[config.mk]
export PLATFORM = ihp-sg13g2
export DESIGN_NAME = ps2_key_filter
export DESIGN_NICKNAME = d
export VERILOG_FILES = /design/src/rtl/ps2_pkg.sv /design/src/rtl/ps2_key_fifo.sv /design/src/rtl/ps2_key_filter.sv
export SDC_FILE = /design/constraint.sdc
export NUM_CORES = 1
export LEC_CHECK = 0
export ABC_AREA = 1
export BUFFER_PORTS_ARGS = -buffer_cell sg13g2_buf_2
export CORE_UTILIZATION = 25
export CTS_CLUSTER_DIAMETER = 60
export DETAILED_ROUTE_END_ITERATION = 8
export SLEW_MARGIN = 20
export SYNTH_ARGS = -nofsm -noshare
export SYNTH_HDL_FRONTEND = slang
export SYNTH_SLANG_ARGS = --single-unit
[constraint.sdc]
create_clock -name CLK -period 1.9 [get_ports CLK]
set_input_delay 0.38 -clock CLK [delete_from_list [all_inputs] [get_ports CLK]]
set_output_delay 0.38 -clock CLK [all_outputs]
set_load 0.03 [all_outputs]
[src/rtl/ps2_pkg.sv]
// Shared PS/2 key-filter definitions: prefix bytes, accepted scan-code table,
// FSM state encoding and the queued event word layout {ext, brk, code}.
package ps2_pkg;

    localparam logic [7:0] PS2_EXT = 8'hE0;
    localparam logic [7:0] PS2_BRK = 8'hF0;
    localparam int         EVT_W   = 10;
    localparam int         KEY_TABLE_N = 16;

    localparam logic [KEY_TABLE_N-1:0][7:0] KEY_TABLE = {
        8'h2D, 8'h5A, 8'h34, 8'h4D, 8'h1C, 8'h33, 8'h45, 8'h46,
        8'h3E, 8'h3D, 8'h36, 8'h2E, 8'h25, 8'h26, 8'h1E, 8'h16
    };

    typedef enum logic [1:0] {
        ST_IDLE = 2'd0,
        ST_EXT  = 2'd1,
        ST_BRK  = 2'd2,
        ST_EMIT = 2'd3
    } ps2_state_e;

    function automatic logic in_key_table(input logic [7:0] code);
        logic hit;
        hit = 1'b0;
        for (int i = 0; i < KEY_TABLE_N; i++) begin
            hit = hit | (KEY_TABLE[i] == code);
        end
        return hit;
    endfunction

endpackage

[src/rtl/ps2_key_fifo.sv]
// Synchronous show-ahead FIFO for key events with a sticky overflow flag;
// a simultaneous push and pop always completes, even when full.
module ps2_key_fifo
    import ps2_pkg::*;
#(
    parameter int DEPTH = 4,
    parameter int WIDTH = EVT_W
) (
    input  logic                   clk,
    input  logic                   rst_n,
    input  logic                   push,
    input  logic [WIDTH-1:0]       wdata,
    input  logic                   pop,
    input  logic                   ovf_clr,
    output logic [WIDTH-1:0]       rdata,
    output logic                   empty,
    output logic                   full,
    output logic [$clog2(DEPTH):0] count,
    output logic                   overflow
);

    localparam int PTR_W = $clog2(DEPTH);
    localparam int CNT_W = PTR_W + 1;

    logic [WIDTH-1:0] mem_q [DEPTH];
    logic [WIDTH-1:0] mem_d [DEPTH];
    logic [PTR_W-1:0] wr_ptr_q, wr_ptr_d;
    logic [PTR_W-1:0] rd_ptr_q, rd_ptr_d;
    logic [CNT_W-1:0] count_q, count_d;
    logic             ovf_q, ovf_d;
    logic             do_push, do_pop;

    always_comb begin
        do_pop   = pop && (count_q != '0);
        do_push  = push && ((count_q != CNT_W'(DEPTH)) || do_pop);
        mem_d    = mem_q;
        wr_ptr_d = wr_ptr_q;
        rd_ptr_d = rd_ptr_q;
        count_d  = count_q;
        if (do_push) begin
            mem_d[wr_ptr_q] = wdata;
            wr_ptr_d        = wr_ptr_q + 1'b1;
        end
        if (do_pop) begin
            rd_ptr_d = rd_ptr_q + 1'b1;
        end
        case ({do_push, do_pop})
            2'b10:   count_d = count_q + 1'b1;
            2'b01:   count_d = count_q - 1'b1;
            default: count_d = count_q;
        endcase
        // A refused push is a drop; a clear in the same cycle loses to it.
        ovf_d = (ovf_q && !ovf_clr) || (push && !do_push);
    end

    always_ff @(posedge clk or negedge rst_n) begin
        if (!rst_n) begin
            for (int i = 0; i < DEPTH; i++) begin
                mem_q[i] <= '0;
            end
            wr_ptr_q <= '0;
            rd_ptr_q <= '0;
            count_q  <= '0;
            ovf_q    <= 1'b0;
        end else begin
            mem_q    <= mem_d;
            wr_ptr_q <= wr_ptr_d;
            rd_ptr_q <= rd_ptr_d;
            count_q  <= count_d;
            ovf_q    <= ovf_d;
        end
    end

    assign rdata    = mem_q[rd_ptr_q];
    assign empty    = (count_q == '0);
    assign full     = (count_q == CNT_W'(DEPTH));
    assign count    = count_q;
    assign overflow = ovf_q;

endmodule

[src/rtl/ps2_key_filter.sv]
// PS/2 scan-code decoder: folds E0/F0 prefixes into key events and queues them.
// Define PS2_MAKE_EVENTS_EN to also queue key presses; by default only releases.
module ps2_key_filter
    import ps2_pkg::*;
#(
    parameter int FIFO_DEPTH = 4,
    parameter int ACCEPT_ALL = 0
) (
    input  logic                        CLK,
    input  logic                        reset,
    input  logic                        tick,
    input  logic [7:0]                  din,
    input  logic                        rd_en,
    input  logic                        ovf_clr,
    output logic [7:0]                  key_code,
    output logic                        key_ext,
    output logic                        key_brk,
    output logic                        key_empty,
    output logic                        key_full,
    output logic [$clog2(FIFO_DEPTH):0] key_count,
    output logic                        rx_tick,
    output logic                        overflow
);

`ifdef PS2_MAKE_EVENTS_EN
    localparam bit MAKE_EN = 1'b1;
`else
    localparam bit MAKE_EN = 1'b0;
`endif

    ps2_state_e       state_q;
    ps2_state_e       dec_state;
    logic             ext_q;
    logic             rx_tick_q;
    logic [EVT_W-1:0] evt_q;
    logic [EVT_W-1:0] head;
    logic             accepted;

    // EMIT is a one-cycle pass-through, so a tick there decodes like IDLE.
    always_comb begin
        accepted  = (ACCEPT_ALL != 0) ? ((din != PS2_EXT) && (din != PS2_BRK))
                                      : in_key_table(din);
        dec_state = (state_q == ST_EMIT) ? ST_IDLE : state_q;
    end

    always_ff @(posedge CLK or negedge reset) begin
        if (!reset) begin
            state_q   <= ST_IDLE;
            ext_q     <= 1'b0;
            rx_tick_q <= 1'b0;
            evt_q     <= '0;
        end else begin
            rx_tick_q <= 1'b0;
            if (state_q == ST_EMIT) begin
                state_q <= ST_IDLE;
            end
            if (tick) begin
                case (dec_state)
                    ST_IDLE: begin
                        ext_q <= 1'b0;
                        if (din == PS2_EXT) begin
                            state_q <= ST_EXT;
                        end else if (din == PS2_BRK) begin
                            state_q <= ST_BRK;
                        end else if (MAKE_EN && accepted) begin
                            state_q   <= ST_EMIT;
                            rx_tick_q <= 1'b1;
                            evt_q     <= {1'b0, 1'b0, din};
                        end else begin
                            state_q <= ST_IDLE;
                        end
                    end
                    ST_EXT: begin
                        if (din == PS2_BRK) begin
                            state_q <= ST_BRK;
                            ext_q   <= 1'b1;
                        end else if (MAKE_EN && accepted) begin
                            state_q   <= ST_EMIT;
                            rx_tick_q <= 1'b1;
                            evt_q     <= {1'b1, 1'b0, din};
                            ext_q     <= 1'b0;
                        end else begin
                            state_q <= ST_IDLE;
                            ext_q   <= 1'b0;
                        end
                    end
                    ST_BRK: begin
                        if (din == PS2_BRK) begin
                            state_q <= ST_BRK;
                        end else if (accepted) begin
                            state_q   <= ST_EMIT;
                            rx_tick_q <= 1'b1;
                            evt_q     <= {ext_q, 1'b1, din};
                            ext_q     <= 1'b0;
                        end else begin
                            state_q <= ST_IDLE;
                            ext_q   <= 1'b0;
                        end
                    end
                    default: state_q <= ST_IDLE;
                endcase
            end
        end
    end

    ps2_key_fifo #(
        .DEPTH (FIFO_DEPTH),
        .WIDTH (EVT_W)
    ) u_fifo (
        .clk      (CLK),
        .rst_n    (reset),
        .push     (rx_tick_q),
        .wdata    (evt_q),
        .pop      (rd_en),
        .ovf_clr  (ovf_clr),
        .rdata    (head),
        .empty    (key_empty),
        .full     (key_full),
        .count    (key_count),
        .overflow (overflow)
    );

    assign {key_ext, key_brk, key_code} = head;
    assign rx_tick = rx_tick_q;

endmodule

==> impl_metrics.csv, run 1 <==
group,metric,value,unit
outcome,outcome,"complete, but fails checks",
outcome,violations,"max-fanout violations",
floorplanning,die_h,181,microns
detailed_routing,via_per_inst,6.01,
clock_tree,insertion_delay,290,ps
sta,finalCriticalPeriod,1700,ps
clock_tree,clock_sinks,62,
critical_path,critPathArrivalTime,1320,ps
clock_tree,cts_tree,"built",
synthesis,synth_cell_types,21,
critical_path,r2r_start,"u_fifo.count[0]",
worst_hold_path,hp-class,"in2reg",
global_route,grt_pass1_vias,2472,
placed_design,dp_hpwl,7360,microns
synthesis,synth-seq-cells,62,
synthesis,netlist_instances,342,
critical_path,worst_ep_required_time,1520,ps
clock_tree,cts_hold_buf,0,
power_and_ir_drop,peakVddDrop,6750,uV
synthesis,netlist_area,0.00535,sq mm
finish,diodes,0,
clock_tree,clock_path_buffers,2,
detailed_routing,firstDrtPassIters,5,
clock_tree,postCtsSetupBuffers,0,
sta,holdWs,275,ps
sta,rsz0062_at_grt,"false",
global_route,grt_max_degree,17,
sta,drv_fanout,1,
synthesis,ys.flop_type,"dfrbpq_1",
worst_hold_path,hold_start,"tick",
floorplanning,rows,38,
synthesis,seq_area_frac_synth,56.8,%
finish,fin_area,0.00648,sq mm
detailed_routing,antenna_left,0,
clock_tree,cts_buffers,17,
floorplanning,core_area,0.0210,sq mm
sta,skew,3.72,ps
sta,slew_headroom,85.9,%
critical_path,critPathLaunchType,"register",
sta,setup_violations,0,
floorplanning,die_area,0.0329,sq mm
critical_path,worst_setup_path_end_kind,"output port",
placed_design,gp_congestion,0.486,
placed_design,place_area,0.00572,sq mm
finish,fillers,1411,
synthesis,yosys_warnings,1,
global_route,grt_first_pass_wirelength,15800,microns
sta,fin_setup_tns,0,ps
critical_path,reg2reg_to,"u_fifo.mem_q[24]",
sta,maxSlewViolCount,0,
worst_hold_path,whs_endpoint,"ext_q",
clock_tree,cts_resized,0,
detailed_routing,wl_per_cell,24.0,microns
detailed_routing,drt_iter0_drc,128,
clock_tree,cts_max_level,4,
finish,final_cell_mix,"nand2_1 (103), dfrbpq_1 (62), o21ai_1 (45)",
synthesis,syn_area_per_cell,15.6,sq um
detailed_routing,drc,0,
finish,seqCellArea,0.00304,sq mm
floorplanning,dieWidth,181,microns
critical_path,ff2ff_setup_slack,590,ps
synthesis,synth_nets,355,
sta,period_share,89.5,%
critical_path,path_max_fanout,8,
floorplanning,initial_utilization,25.5,%
sta,hold_violations,0,
finish,drive_gt1_share,15.1,%
floorplanning,ios,30,
power_and_ir_drop,leakagePower,936,nW
floorplanning,n_tap_cell,0,
critical_path,crit_type,"reg2out",
global_route,grt_overflow,0,
sta,tightest_slew,354,ps
clock_tree,root_buffer,"buf_8",
finish,areaGrowthSynthToFinish,21.1,%
worst_hold_path,min_path_cells,2,
critical_path,worst-r2r-cell-count,7,
power_and_ir_drop,power.total,4.63,mW
finish,nets,418,
run,cap_violations,0,
global_route,grt_usage,4.22,%
detailed_routing,vias,2434,
power_and_ir_drop,powerDensity,715,mW/mm^2
clock_tree,cts.clk_slew.worst_paths,30,ps
sta,fmax,588,MHz
finish,layout_commonest_cell,"nand2_1",
detailed_routing,drt_wl_total,9700,microns
global_route,antenna_found_initial,0,
placed_design,port_buffers,29,
finish,multiInputGateArea,0.00202,sq mm
-- logic make-up after synthesis --
logic type             after synthesis  synth area share [%]
XOR/XNOR                             7                  1.90
AO/OA/AOI/OAI                       79                  13.9
flip-flops                          62                  56.8
buffers and inverters               46                  5.46
AND/OR/NAND/NOR                    147                  21.6
multiplexers                         1                 0.339
-- synth_stat cells, types with 2 or more instances --
master	count	area (sq um)
a21oi_1	22	200
nand3_1	10	90.7
nand2_1	103	748
nand4_1	8	87.1
nand2b_1	3	27.2
nor2_2	6	65.3
nand2_2	2	21.8
inv_2	4	29.0
inv_1	27	147
xnor2_1	6	87.1
buf_1	14	102
a22oi_1	11	119
dfrbpq_1	62	3040
nor2_1	13	94.3
o21ai_1	45	408
-- through the flow --
stage | setup slack, ps | cells | util [%]
floorplan | 642 | 342 | -
global placement | 423 | 386 | 27.3
detailed placement | 426 | 386 | 27.3
CTS | 193 | 405 | 30.9
global route | 75.4 | 405 | 30.9
finish | 199 | 405 | 30.9
-- flip-flops by register name, summed over array words and instances (netlist names) --
| signal | cells |
|---|---|
| evt_q | 10 |
| u_fifo.overflow | 1 |
| state_q | 2 |
| rx_tick | 1 |
| u_fifo.mem_q | 40 |
| u_fifo.wr_ptr_q | 2 |
| u_fifo.rd_ptr_q | 2 |
| ext_q | 1 |
| u_fifo.count | 3 |
-- area by class of cell --
type	instances	area share, %
multi-input combinational	234	31.2
sequential	62	46.9
inverter	31	2.72
clock inverter	2	0.168
clock buffer	17	11.6
timing repair buffer	59	7.48
-- worst max path at each step --
stage                  startpoint               end  slack (ps)
3_5_place_dp                rd_en  u_fifo.mem_q[24]         430
5_1_grt        u_fifo.rd_ptr_q[0]       key_code[1]          80
4_1_cts        u_fifo.rd_ptr_q[0]       key_code[4]         190
6_report       u_fifo.rd_ptr_q[0]       key_code[4]         200
3_3_place_gp                rd_en  u_fifo.mem_q[21]         420
2_1_floorplan     u_fifo.count[0]   u_fifo.count[1]         640
-- layer usage --
| metal | wire length, microns | part of all wire [%] | up-vias | global-route usage, % |
|---|---|---|---|---|
| Metal2 | 5070 | 52 | 1096 | 10.2 |
| Metal1 | - | - | 1299 | - |
| Metal3 | 4480 | 46 | 37 | 7.04 |
| Metal5 | 17 | 0.18 | - | 0 |
| Metal4 | 131 | 1.4 | 2 | 0 |
-- power breakdown --
| group | switching [mW] | total [mW] | internal [mW] |
|---|---|---|---|
| Combinational | 0.542 | 0.802 | 0.260 |
| Clock | 0.465 | 1.73 | 1.26 |
| Sequential | 0.0929 | 2.10 | 2.01 |
| Total | 1.10 | 4.63 | 3.53 |
-- critical path: stages (launching register included) --
cell and delay (ps):
dfrbpq_1 250, inv_1 190, buf_1 210, nand2_1 90, a22oi_1 150, buf_2 160
Power figures use the tool's default switching activity.
==> run 2: changes to the inputs <==
CORE_ASPECT_RATIO = 2   (was unset)
==> run 2 against run 1 <==
  * The flow still finishes with violations (max-fanout violations)
  * Largest cell class unchanged
  * Clock power barely moved
  * Final area rose by 0.34%
  * Count of clock-buffer cells in the layout did not move
  * Power fell by 0.15%
  * Combinational power barely moved
  * Setup slack got worse by 33 ps
  * Maximum frequency fell by 1.9%
  * Critical path depth did not move
  * Critical path type unchanged
==> impl_metrics.csv, run 2 (same netlist as run 1, synthesis figures left out) <==
group,metric,value,unit
critical_path,crit_path_start,"u_fifo.rd_ptr_q[0]",
detailed_routing,firstDrtPassIters,6,
floorplanning,dieWidth,138,microns
critical_path,critPathArrivalTime,1350,ps
global_route,grt_first_pass_wirelength,15300,microns
critical_path,path_max_fanout,8,
critical_path,critical_path.endpoint,"key_code[2]",
critical_path,r2r_start,"u_fifo.count[0]",
placed_design,port_buffers,29,
detailed_routing,drc,0,
sta,skew,4.58,ps
floorplanning,ios,30,
global_route,grt_max_degree,17,
sta,finalCriticalPeriod,1730,ps
outcome,violations,"max-fanout violations",
floorplanning,core_area,0.0210,sq mm
global_route,antenna_found_initial,0,
sta,slew_headroom,87.3,%
critical_path,cp_slowest_stage_delay,260,ps
finish,nets,421,
floorplanning,n_tap_cell,0,
finish,max_flop_register,"u_fifo.mem_q",
placed_design,gp_congestion,0.485,
critical_path,critical_path.top_delay_family,"buffers and inverters",
finish,fillers,1397,
clock_tree,cts_buffers,17,
critical_path,worst-r2r-cell-count,7,
placed_design,place_ws,402,ps
floorplanning,die_h,242,microns
finish,layout_commonest_cell,"nand2_1",
sta,fin_setup_tns,0,ps
detailed_routing,drt_iter0_drc,152,
sta,holdWs,270,ps
global_route,grt_usage,4.14,%
global_route,grt_overflow,0,
detailed_routing,drt_wl_total,9380,microns
detailed_routing,wl_per_cell,23.0,microns
detailed_routing,antenna_left,0,
floorplanning,initial_utilization,25.5,%
power_and_ir_drop,powerDensity,711,mW/mm^2
sta,fmax,577,MHz
clock_tree,postCtsSetupBuffers,0,
power_and_ir_drop,leakagePower,939,nW
worst_hold_path,hp-class,"in2reg",
critical_path,critPathLaunchType,"register",
finish,areaGrowthSynthToFinish,21.5,%
power_and_ir_drop,peakVddDrop,11900,uV
global_route,grt_pass1_vias,2406,
finish,diodes,0,
sta,drv_fanout,1,
detailed_routing,wl_metal2,5270,microns
critical_path,ff2ff_setup_slack,560,ps
finish,largest_reg_flops,40,
clock_tree,cts_tree,"built",
clock_tree,insertion_delay,290,ps
run,cap_violations,0,
clock_tree,cts_resized,0,
critical_path,path_depth,5,
detailed_routing,via_per_inst,6.12,
sta,setup_ws,167,ps
floorplanning,rows,54,
critical_path,cp_slowest_cell,"dfrbpq_1",
finish,fin_area,0.00650,sq mm
critical_path,worst_setup_path_end_kind,"output port",
finish,final_cell_mix,"nand2_1 (103), dfrbpq_1 (62), o21ai_1 (45)",
critical_path,reg2reg_to,"u_fifo.mem_q[29]",
critical_path,crit_type,"reg2out",
clock_tree,cts_hold_buf,0,
finish,drive_gt1_share,15.0,%
critical_path,worst_path_most_repeated_cell,"buf_1",
sta,rsz0062_at_grt,"false",
sta,setup_violations,0,
sta,period_share,91.2,%
critical_path,worst_ep_required_time,1520,ps
detailed_routing,vias,2495,
critical_path,critPathBufInv,3,
critical_path,worstPathCellList,"buf_1 -> buf_1 -> a21oi_1 -> a22oi_1 -> buf_2",
clock_tree,cts_max_level,4,
outcome,outcome,"complete, but fails checks",
clock_tree,cts.clk_slew.worst_paths,30,ps
detailed_routing,wl_metal4,204,microns
detailed_routing,dr_wl_metal3,3900,microns
sta,hold_violations,0,
floorplanning,die_area,0.0335,sq mm
placed_design,dp_hpwl,7220,microns
clock_tree,root_buffer,"buf_8",
clock_tree,clock_path_buffers,2,
sta,maxSlewViolCount,0,
sta,tightest_slew,320,ps
clock_tree,clock_sinks,62,
placed_design,place_area,0.00574,sq mm
[run 2: cell types whose count changed in the layout (fill, tap and decap cells not counted), sizes merged]
cell | before | now
buf | 76 | 79
[run 2: how the worst min path moves through the flow]
stage,startpoint,cells after the start,endpoint
after global placement,evt_q[1],2,evt_q[1]
after CTS,ovf_clr,3,u_fifo.overflow
after global routing,tick,2,ext_q
after floorplan,u_fifo.wr_ptr_q[0],1,u_fifo.wr_ptr_q[0]
final,tick,2,ext_q
after detailed placement,evt_q[9],2,evt_q[9]
[run 2: report_power, final]
group | internal (mW) | switching [mW] | total [mW]
clock | 1.26 | 0.460 | 1.72
combinational | 0.263 | 0.540 | 0.803
sequential | 2.01 | 0.0894 | 2.10
total | 3.53 | 1.09 | 4.62
[run 2: layout make-up]
cell class                      instances  area (sq um)  area share (%)
Inverter                               31           176            2.71
Multi-Input combinational cell        234          2020            31.1
Clock inverter                          2          10.9           0.168
Clock buffer                           17           749            11.5
Timing Repair Buffer                   62           506            7.79
Sequential cell                        62          3040            46.7
[run 2: worst reg2reg max path, stage delays in order, from the launching register on]
cell and delay [ps]:
dfrbpq_1 230, nor2_2 70, nand3_1 60, nand2_1 110, nor2_1 150, nand2_1 270, buf_1 210, o21ai_1 100
[run 2: routing by layer]
metal / track usage (%) / part of all wire [%] / vias up
Metal1: - / - / 1307
Metal2: 11.3 / 56 / 1141
Metal3: 5.94 / 42 / 45
Metal4: 0.0560 / 2.2 / 2
Metal5: 0 / 0.064 / -
[run 2: per-stage QoR]
step                instances  utilization [%]  total power, mW
floorplan                 342                -             2.62
global placement          389             27.4             2.91
detailed placement        389             27.4             2.93
CTS                       408             31.0             4.66
global route              408             31.0             4.81
finish                    408             31.0             4.62
==> run 3: changes to the inputs <==
CTS_BUF_LIST = sg13g2_buf_8   (was unset)
CTS_CLUSTER_DIAMETER = unset   (was 60)
SKIP_LAST_GASP = 1   (was unset)
==> run 3 against run 2 <==
  * The run still ends with max-fanout violations unresolved
  * Routed wire length up 0.17%
  * Global-route usage about the same
  * Final area down 5.4%
  * Clock power down 42%
  * Utilization down 1.7 points
  * Clock skew up 2.0 ps
  * Power down 16%
  * Critical path depth unchanged
  * Maximum frequency up 5.0%
  * Critical endpoint unchanged
  * Highest routed layer is now Metal4
==> impl_metrics.csv, run 3 (same netlist as run 1, synthesis figures left out) <==
group,metric,value,unit
outcome,outcome,"complete, but fails checks",
outcome,violations,"max-fanout violations",
global_route,grt_max_degree,17,
power_and_ir_drop,leakagePower,951,nW
sta,tightest_slew,318,ps
sta,fin_setup_tns,0,ps
finish,final_cell_mix,"nand2_1 (103), dfrbpq_1 (62), o21ai_1 (45)",
finish,max_flop_register,"u_fifo.mem_q",
placed_design,port_buffers,29,
global_route,grt_overflow,0,
detailed_routing,drt_iter0_drc,120,
power_and_ir_drop,peakVddDrop,7910,uV
power_and_ir_drop,powerDensity,635,mW/mm^2
clock_tree,cts_resized,0,
detailed_routing,drc,0,
critical_path,worst_setup_path_end_kind,"output port",
floorplanning,core_area,0.0210,sq mm
critical_path,critPathArrivalTime,1270,ps
clock_tree,postCtsSetupBuffers,0,
global_route,antenna_found_initial,0,
clock_tree,root_buffer,"buf_8",
sta,maxSlewViolCount,0,
floorplanning,ios,30,
floorplanning,n_tap_cell,0,
finish,multiInputGateArea,0.00202,sq mm
sta,slew_headroom,87.3,%
clock_tree,clock_path_buffers,2,
sta,drv_fanout,1,
sta,setup_violations,0,
critical_path,critPathLaunchType,"register",
detailed_routing,via_per_inst,6.04,
critical_path,worst_ep_required_time,1520,ps
critical_path,crit_type,"reg2out",
floorplanning,die_area,0.0335,sq mm
sta,rsz0062_at_grt,"false",
global_route,grt_usage,4.14,%
floorplanning,die_h,242,microns
finish,drive_gt1_share,15.0,%
detailed_routing,firstDrtPassIters,4,
global_route,grt_first_pass_wirelength,15200,microns
finish,fillers,1419,
floorplanning,rows,54,
clock_tree,cts.clk_slew.worst_paths,30,ps
sta,period_share,86.9,%
floorplanning,dieWidth,138,microns
clock_tree,insertion_delay,230,ps
global_route,grt_pass1_vias,2407,
detailed_routing,drt_wl_total,9390,microns
clock_tree,cts_buffers,17,
placed_design,place_ws,402,ps
clock_tree,cts_max_level,4,
critical_path,worst-r2r-cell-count,7,
placed_design,gp_congestion,0.485,
finish,nets,421,
finish,diodes,0,
clock_tree,clock_sinks,62,
placed_design,dp_hpwl,7220,microns
worst_hold_path,hp-class,"reg2reg",
finish,areaGrowthSynthToFinish,15.0,%
finish,utilization,29.3,%
sta,setup_ws,248,ps
critical_path,path_max_fanout,8,
finish,largest_reg_flops,40,
detailed_routing,antenna_left,0,
finish,seqCellArea,0.00304,sq mm
finish,layout_commonest_cell,"nand2_1",
clock_tree,cts_tree,"built",
sta,skew,6.63,ps
detailed_routing,vias,2463,
clock_tree,cts_hold_buf,0,
floorplanning,initial_utilization,25.5,%
worst_hold_path,min_path_cells,2,
sta,finalCriticalPeriod,1650,ps
sta,hold_violations,0,
detailed_routing,wl_per_cell,23.0,microns
sta,fmax,605,MHz
run,cap_violations,0,
run 3: changes by cell type in the layout (fill, tap and decap cells not counted):
cell,before,now
buf_8,1,17
buf_16,16,0
run 3: power breakdown:
part           switching [mW]  internal (mW)  total (mW)
clock                   0.353          0.651        1.00
combinational           0.534          0.263       0.797
sequential             0.0908           2.01        2.10
total                   0.978           2.93        3.90
run 3: through the flow:
step	area, sq um	hold slack (ps)	power [mW]	std cells
global placement	5740	277	2.91	389
CTS	6150	290	3.95	408
floorplan	5350	260	2.62	342
detailed placement	5740	282	2.93	389
global route	6150	297	4.08	408
finish	6150	287	3.90	408
run 3: metal layers:
| metal | vias up | track usage (%) | wire length (microns) |
|---|---|---|---|
| Metal5 | - | 0 | 0 |
| Metal2 | 1108 | 11.2 | 5090 |
| Metal3 | 46 | 5.91 | 3880 |
| Metal1 | 1309 | - | - |
| Metal4 | 0 | 0.112 | 422 |
run 3: path summary, 6_finish.rpt:
path / startpoint / endpoint / slack [ps]
max: u_fifo.rd_ptr_q[0] / key_code[2] / 250
min: evt_q[1] / evt_q[1] / 290
max reg2reg: u_fifo.count[0] / u_fifo.mem_q[26] / 570
min reg2reg: evt_q[1] / evt_q[1] / 290
max in group asynchronous: reset / u_fifo.count[0] / 1050
min in group asynchronous: reset / state_q[1] / 380
run 3: area by class of cell:
type | count | share of cell area (%)
clock inverter | 2 | 0.177
sequential | 62 | 49.4
timing repair buffer | 62 | 8.23
clock buffer | 17 | 6.52
inverter | 31 | 2.86
multi-input combinational | 234 | 32.8
run 3: worst max-delay path, cell delays in order (launching register included):
cell	delay [ps]
dfrbpq_1	270
buf_1	210
buf_1	210
a21oi_1	100
a22oi_1	110
buf_2	150
